### src/rtl/cmp_pkg.sv
// rtl/cmp_pkg.sv - shared constants and types for the comparator arbiter
package cmp_pkg;

  localparam logic CMP_SIGNED   = 1'b0;
  localparam logic CMP_UNSIGNED = 1'b1;
  localparam logic REQ_BRANCH   = 1'b0;
  localparam logic REQ_SET      = 1'b1;

  typedef enum logic {
    RSP_EMPTY = 1'b0,
    RSP_FULL  = 1'b1
  } rsp_state_e;

  typedef struct packed {
    logic equal;
    logic less;
    logic greater;
  } cmp_flags_t;

endpackage

### src/rtl/cmp.sv
// rtl/cmp.sv - combinational signed/unsigned magnitude comparator
module cmp
  import cmp_pkg::*;
#(
  parameter int WIDTH = 32
) (
  input  logic [WIDTH-1:0] a,
  input  logic [WIDTH-1:0] b,
  input  logic             op,
  output logic             equal,
  output logic             less,
  output logic             greater
);

  always_comb begin
    equal = (a == b);
    if (op == CMP_UNSIGNED) begin
      less = (a < b);
    end else begin
      less = ($signed(a) < $signed(b));
    end
    greater = !equal && !less;
  end

endmodule

### src/rtl/cmp_arbiter.sv
// rtl/cmp_arbiter.sv - round-robin arbiter sharing one comparator between two requesters
module cmp_arbiter
  import cmp_pkg::*;
#(
  parameter int WIDTH = 32
) (
  input  logic             clk,
  input  logic             reset,
  input  logic             req0_valid,
  output logic             req0_ready,
  input  logic [WIDTH-1:0] req0_a,
  input  logic [WIDTH-1:0] req0_b,
  input  logic             req0_op,
  input  logic             req1_valid,
  output logic             req1_ready,
  input  logic [WIDTH-1:0] req1_a,
  input  logic [WIDTH-1:0] req1_b,
  input  logic             req1_op,
  output logic             rsp_valid,
  input  logic             rsp_ready,
  output logic             rsp_id,
  output logic             rsp_equal,
  output logic             rsp_less,
  output logic             rsp_greater
);

  rsp_state_e       state_q, state_d;
  logic             ptr_q, ptr_d;
  logic             id_q, id_d;
  cmp_flags_t       flags_q, flags_d;
  cmp_flags_t       cmp_flags;
  logic             rsp_free;
  logic             grant0, grant1, grant_any, sel;
  logic [WIDTH-1:0] mux_a, mux_b;
  logic             mux_op;

  assign rsp_free = (state_q == RSP_EMPTY) || rsp_ready;

  // Reset gates the grant combinationally so nothing is accepted while it is held.
  always_comb begin
    grant0 = 1'b0;
    grant1 = 1'b0;
    if (!reset && rsp_free) begin
      if (req0_valid && req1_valid) begin
        grant0 = (ptr_q == REQ_BRANCH);
        grant1 = (ptr_q == REQ_SET);
      end else begin
        grant0 = req0_valid;
        grant1 = req1_valid;
      end
    end
  end

  assign grant_any = grant0 || grant1;
  assign sel       = grant1 ? REQ_SET : REQ_BRANCH;
  assign mux_a     = (sel == REQ_SET) ? req1_a  : req0_a;
  assign mux_b     = (sel == REQ_SET) ? req1_b  : req0_b;
  assign mux_op    = (sel == REQ_SET) ? req1_op : req0_op;

  cmp #(.WIDTH(WIDTH)) u_cmp (
    .a       (mux_a),
    .b       (mux_b),
    .op      (mux_op),
    .equal   (cmp_flags.equal),
    .less    (cmp_flags.less),
    .greater (cmp_flags.greater)
  );

  always_comb begin
    state_d = state_q;
    ptr_d   = ptr_q;
    id_d    = id_q;
    flags_d = flags_q;
    if (grant_any) begin
      state_d = RSP_FULL;
      ptr_d   = ~sel;
      id_d    = sel;
      flags_d = cmp_flags;
    end else if (rsp_ready) begin
      state_d = RSP_EMPTY;
    end
  end

  always_ff @(posedge clk or posedge reset) begin
    if (reset) begin
      state_q <= RSP_EMPTY;
      ptr_q   <= REQ_BRANCH;
      id_q    <= 1'b0;
      flags_q <= '0;
    end else begin
      state_q <= state_d;
      ptr_q   <= ptr_d;
      id_q    <= id_d;
      flags_q <= flags_d;
    end
  end

  assign req0_ready  = grant0;
  assign req1_ready  = grant1;
  assign rsp_valid   = (state_q == RSP_FULL);
  assign rsp_id      = id_q;
  assign rsp_equal   = flags_q.equal;
  assign rsp_less    = flags_q.less;
  assign rsp_greater = flags_q.greater;

endmodule

### config.mk
export PLATFORM = asap7
export DESIGN_NAME = cmp_arbiter
export DESIGN_NICKNAME = d
export VERILOG_FILES = /design/src/rtl/cmp_pkg.sv /design/src/rtl/cmp.sv /design/src/rtl/cmp_arbiter.sv
export SDC_FILE = /design/constraint.sdc
export NUM_CORES = 1
export LEC_CHECK = 0
export ABC_AREA = 1
export BUFFER_PORTS_ARGS = -buffer_cell BUFx4_ASAP7_75t_R
export CAP_MARGIN = 20
export CORE_MARGIN = 1
export CORE_UTILIZATION = 51
export CORNER = TC
export DETAILED_ROUTE_END_ITERATION = 10
export PLACE_DENSITY = 0.8
export RECOVER_POWER = 100
export REMOVE_ABC_BUFFERS = 1
export SYNTH_ARGS = -nofsm -noshare
export SYNTH_HDL_FRONTEND = slang
export SYNTH_SLANG_ARGS = --single-unit
### constraint.sdc
# times in ps, capacitances in fF
create_clock -name clk -period 450 [get_ports clk]
set_input_delay 22.5 -clock clk [delete_from_list [all_inputs] [get_ports clk]]
set_output_delay 22.5 -clock clk [all_outputs]
set_load 2 [all_outputs]
==> results.yml, run 1 <==
run_status:
  status: "completed"
sta:
  clock_skew_ps: 1.63
  final_max_slew_viol_count: 0
  relSlewSlack: 0.749
  setup_violations: 0
  worstMarginPinSlew_ps: 80.2
  rsz0062_at_grt: "no"
  finalCriticalPeriod_ps: 419
  finalHoldViolCount: 0
  fmax_mhz: 2390
  holdWs_ps: 23.2
  timing.final.crit_share: 0.932
  setup_tns_ps: 0
floorplanning:
  placementRows: 34
  fp.dieArea_um2: 128
  die_w_um: 11.3
  core_area_um2: 84.8
  io_pins: 142
  initial_utilization: 0.522
  die_h_um: 11.3
placed_design:
  dpl.hpwl_um: 894
  place.gp.congestion: 0.551
  portBuffers: 141
synth:
  ys_seq_area_frac: 0.0514
  yosysWarnings: 1
  ys.flop_type: "DFFASRHQNx1"
  synth_cells: 478
  synth_commonest_cells: "153 x NAND2x1, 85 x INVx1, 60 x OAI21x1"
  synth_top_area_frac: 0.303
  synth_area_per_cell_um2: 0.0925
  ys_types: 24
  yosysMostFrequentCell: "NAND2x1"
  yosysTopAreaCell: "NAND2x1"
  yosys-top-cells-area: "NAND2x1 30%, OAI21x1 16%, NOR2x1 10%, INVx1 8.4%, AOI21x1 6.9%"
  synthArstFlopShare: 1.00
  ys_seq_elements: 6
  syn_area_um2: 44.2
critical_path:
  crit_slowest_cell: "DFFASRHQNx1"
  reg2reg_slack_ps: 31
  critical-path-top-delay-family: "simple AND/OR/NAND/NOR gates"
  critPathMaxFanout: 32
  reg2reg_to: "rsp_greater$_DFFE_PP0P_"
  cpPeakStageDelay_ps: 64
  required_ps: 467
  crit_arrival_ps: 437
  crit_chain: "INVx1 > AOI21x1 > NAND2x2 > BUFx6f > NOR2x1 > NOR2x1 > NAND2x1 > NAND2x1 > NOR2x1 > NAND2x1 > NOR2x1 > NAND2x1 > INVx1 > NAND2x1 > AOI21x1 > AOI21x1"
  critPathKind: "reg2reg"
  critPathBufInv: 3
  start_kind: "flip-flop"
  cp_common_cell: "NAND2x1"
  critPathCaptureType: "flip-flop"
  reg2reg_from: "rsp_valid$_DFFE_PP0P_"
  ff2ff_path_depth: 16
clock_network:
  h-tree-depth: 1
  insertion_delay_ps: 36
  cts_tree: "done"
  cts_buffer_depth: 2
  clkTransAtPathRegs_ps: 13
  clock_sinks: 6
  clockRootBuffer: "BUFx2"
  cts_inserted_buffers: 3
drt:
  drt_iter0_markers: 18
  viasPerCell: 5.89
  wire_per_inst_um: 1.50
  firstDrtPassIters: 2
  ant_nets: 0
  wl_mm: 1.03
  vias: 4038
  post-route-drc-count: 0
global_route:
  overflow: 0
  grt_first_pass_wirelength_mm: 1.72
  grt_max_degree: 33
  grt_pass1_vias: 4182
  grt_usage: 0.102
final_layout:
  area_delta_synth_final_pct: 37.2
  seqCellArea_um2: 2.27
  postLayoutCoreUtil: 0.716
  nNetsFinal: 755
  insertedDiodeCount: 0
  multiInputGateArea_um2: 36.5
  drive_gt1_frac: 0.296
  nFillCells: 551
power_and_ir_drop:
  leakage_uw: 0.0469
  powerDensity_mw_per_mm2: 3950
  ir_drop_mv: 1.55
worst_hold_path:
  hold_path_class: "in2async"
run:
  maxCapViolations: 0
==> layout make-up <==
type | count | share of cell area
tap | 68 | 0.0327
clock buffer | 3 | 0.00361
timing repair buffer | 152 | 0.257
inverter | 87 | 0.0627
multi-input combinational | 364 | 0.602
sequential | 6 | 0.0375
tie | 6 | 0.00433
==> stage by stage <==
step / setup WS (ps) / cell area, um^2 / std cells / total power [uW]
global placement: 53.1 / 60.4 / 682 / 225
detailed placement: 47.9 / 60.4 / 682 / 228
CTS: 44.6 / 60.7 / 686 / 241
floorplan: -166 / 42.9 / 463 / 170
global route: 12.5 / 60.7 / 686 / 251
finish: 30.8 / 60.7 / 686 / 239
==> timing repair <==
| action | in CTS | in global routing |
|---|---|---|
| hold buffers | 1 | 0 |
| gates resized for setup | 0 | 0 |
| setup buffers | 0 | 0 |
| endpoints found under the hold margin | 6 | 0 |
==> how the worst max path moves through the flow <==
stage / end / start / depth (start not counted) / slack (ps)
after floorplan: rsp_greater$_DFFE_PP0P_ / rsp_valid$_DFFE_PP0P_ / 13 / -166
after global placement: rsp_greater$_DFFE_PP0P_ / rsp_valid$_DFFE_PP0P_ / 14 / 53
after detailed placement: rsp_greater$_DFFE_PP0P_ / rsp_valid$_DFFE_PP0P_ / 16 / 48
after CTS: rsp_greater$_DFFE_PP0P_ / rsp_valid$_DFFE_PP0P_ / 16 / 45
after global routing: rsp_greater$_DFFE_PP0P_ / rsp_valid$_DFFE_PP0P_ / 16 / 13
final: rsp_greater$_DFFE_PP0P_ / rsp_valid$_DFFE_PP0P_ / 16 / 31
==> registers in the layout, indices dropped and copies added, names as in the netlist <==
| name | count |
|---|---|
| ptr_q | 1 |
| rsp_equal | 1 |
| rsp_greater | 1 |
| rsp_id | 1 |
| rsp_less | 1 |
| rsp_valid | 1 |
==> cells by family after synthesis <==
| family | Yosys count | synth area share |
|---|---|---|
| compound gates | 124 | 0.308 |
| xor+xnor | 20 | 0.0725 |
| buf+inv | 107 | 0.122 |
| flops | 6 | 0.0514 |
| other cells | 1 | 0.000989 |
| simple gates | 220 | 0.445 |
==> per-layer routing <==
layer,global-route usage,routed length (um)
M5,0.0266,48
M7,0,0
M4,0.0321,122
M3,0.227,519
M6,0,0
M2,0.204,340
==> power by group <==
part / switching (uW) / internal [uW]
clock: 5.77 / 6.76
combinational: 111 / 94.4
sequential: 2.25 / 19.6
==> layout by cell type (no fill, tap or decap), types with 5 or more instances in the layout <==
| cell type | count |
|---|---|
| BUFx6f | 5 |
| INVx1 | 87 |
| NAND2x1 | 153 |
| BUFx4 | 141 |
| AOI21x1 | 26 |
| TIEHIx1 | 6 |
| AO21x1 | 33 |
| OAI21x1 | 60 |
| BUFx2 | 5 |
| DFFASRHQNx1 | 6 |
| AND2x2 | 5 |
| XOR2x2 | 18 |
| NOR2x1 | 52 |
==> worst register-to-register path, delay by kind of cell (launching register included) <==
| kind | cells | stage delay (ps) |
|---|---|---|
| and+or+nand+nor | 10 | 211 |
| buffers and inverters | 3 | 71 |
| DFF | 1 | 64 |
| AOI/OAI and AO/OA | 3 | 54 |
(Power assumes the default switching activity.)
==> inputs of run 2 (changes only) <==
--- a/config.mk
+++ b/config.mk
@@ -9,10 +9,11 @@
 export BUFFER_PORTS_ARGS = -buffer_cell BUFx4_ASAP7_75t_R
 export CAP_MARGIN = 20
 export CORE_MARGIN = 1
-export CORE_UTILIZATION = 51
+export CORE_UTILIZATION = 40
 export CORNER = TC
+export CTS_CLUSTER_SIZE = 16
 export DETAILED_ROUTE_END_ITERATION = 10
-export PLACE_DENSITY = 0.8
+export PLACE_DENSITY_LB_ADDON = 0.2
 export RECOVER_POWER = 100
 export REMOVE_ABC_BUFFERS = 1
 export SYNTH_ARGS = -nofsm -noshare
==> results.yml, run 2 (synthesis gave the netlist of run 1 again) <==
run_status:
  status: "completed"
clock_network:
  cts_buffer_depth: 2
  cts_tree: "done"
  cts_resized: 0
  post-cts-setup-buffers: 0
  cts_hold_buf: 1
  clkTransAtPathRegs_ps: 13
  insertion_delay_ps: 36
  clockRootBuffer: "BUFx2"
  h-tree-depth: 1
  clock_sinks: 6
  cts_inserted_buffers: 3
worst_hold_path:
  hold_path_class: "in2async"
run:
  maxCapViolations: 0
critical_path:
  ff2ff_path_depth: 14
  critPathMaxFanout: 41
  start_kind: "flip-flop"
  crit_arrival_ps: 433
  crit_slowest_cell: "DFFASRHQNx1"
  reg2reg_slack_ps: 34
  critPathKind: "reg2reg"
  required_ps: 467
  cpPeakStageDelay_ps: 64
  critPathCaptureType: "flip-flop"
  crit_chain: "INVx1 > AOI21x1 > NAND2x2 > BUFx10 > OAI21x1 > XOR2x2 > NOR2x1 > NAND2x1 > NOR2x1 > NAND2x1 > INVx1 > NAND2x1 > AOI21x1 > AOI21x1"
drt:
  firstDrtPassIters: 2
  dr.max_layer_used: "M5"
  wl_m3_um: 467
  wl_mm: 1.02
  ant_nets: 0
  post-route-drc-count: 0
  vias: 4001
  wire_per_inst_um: 1.47
  wl_m4_um: 136
  drt_iter0_markers: 45
  viasPerCell: 5.78
  wl_m2_um: 363
placed_design:
  place.gp.congestion: 0.535
  portBuffers: 141
  dpl.hpwl_um: 889
  pre_cts_ws_ps: 39.4
sta:
  holdWs_ps: 23.6
  worstMarginPinSlew_ps: 98.2
  timing.final.crit_share: 0.924
  fmax_mhz: 2410
  clock_skew_ps: 1.73
  final_max_slew_viol_count: 0
  finalCriticalPeriod_ps: 416
  finalHoldViolCount: 0
  setup_violations: 0
  finalWorstSetupSlack_ps: 34.2
  relSlewSlack: 0.693
  rsz0062_at_grt: "no"
power_and_ir_drop:
  ir_drop_mv: 2.27
  powerDensity_mw_per_mm2: 3920
  leakage_uw: 0.0468
floorplanning:
  placementRows: 38
  die_w_um: 12.5
  initial_utilization: 0.411
  io_pins: 142
  die_h_um: 12.5
  fp.dieArea_um2: 157
  core_area_um2: 107
final_layout:
  insertedDiodeCount: 0
  area_delta_synth_final_pct: 37.5
  seqCellArea_um2: 2.27
  multiInputGateArea_um2: 36.5
  nFillCells: 675
  nNetsFinal: 753
  layout_common_cells: "153 x NAND2x1, 141 x BUFx4, 87 x INVx1, 60 x OAI21x1, 52 x NOR2x1"
  final_common_cell: "NAND2x1"
  drive_gt1_frac: 0.294
global_route:
  grt_first_pass_wirelength_mm: 1.71
  grt_usage: 0.0817
  overflow: 0
  grt_max_degree: 42
  grt_pass1_vias: 4256
[run 2: cell types whose count changed in the layout (fill, tap and decap cells not counted), sizes merged]
cell and delta:
BUF -2
[run 2: final timing paths]
path                                                end             startpoint
worst max-delay path            rsp_greater$_DFFE_PP0P_  rsp_valid$_DFFE_PP0P_
worst min-delay path                 rsp_id$_DFFE_PP0P_                  reset
worst max register to register  rsp_greater$_DFFE_PP0P_  rsp_valid$_DFFE_PP0P_
worst min register to register       rsp_id$_DFFE_PP0P_     rsp_id$_DFFE_PP0P_
max in group asynchronous       rsp_greater$_DFFE_PP0P_                  reset
min in group clk                  rsp_valid$_DFFE_PP0P_              rsp_ready
[run 2: area by class of cell]
type                    count  area share
clock buffers               3     0.00360
inverters                  87      0.0626
multi-input cells         364       0.600
flip-flops and latches      6      0.0374
well taps                  76      0.0365
tie cells                   6     0.00432
repair buffers            150       0.255
[run 2: worst max-delay path, delay by kind of cell (launching register included)]
family                 cells  cell delay (ps)
flip-flops                 1               64
AND/OR/NAND/NOR            6              117
XOR/XNOR                   1               43
AO/OA/AOI/OAI              4               83
buffers and inverters      3               65
[run 2: power by group]
group	switching, uW	internal [uW]
Clock	5.64	6.76
Combinational	110	94.1
Sequential	2.24	19.6
[run 2: per-stage QoR]
stage | utilization | cell area, um^2 | TNS, ps | instances | total power, uW
after floorplan | - | 42.9 | -564 | 463 | 170
after global placement | 0.563 | 60.5 | 0 | 688 | 225
after detailed placement | 0.563 | 60.5 | 0 | 688 | 228
after CTS | 0.566 | 60.8 | 0 | 692 | 240
after global routing | 0.566 | 60.8 | 0 | 692 | 250
final | 0.566 | 60.8 | 0 | 692 | 238
[run 2: layer usage]
| metal | track usage | vias to the layer above |
|---|---|---|
| M7 | 0 | - |
| M6 | 0 | 0 |
| M5 | 0.0213 | 0 |
| M4 | 0.0297 | 67 |
| M3 | 0.167 | 228 |
| M2 | 0.179 | 1972 |
| M1 | - | 1734 |
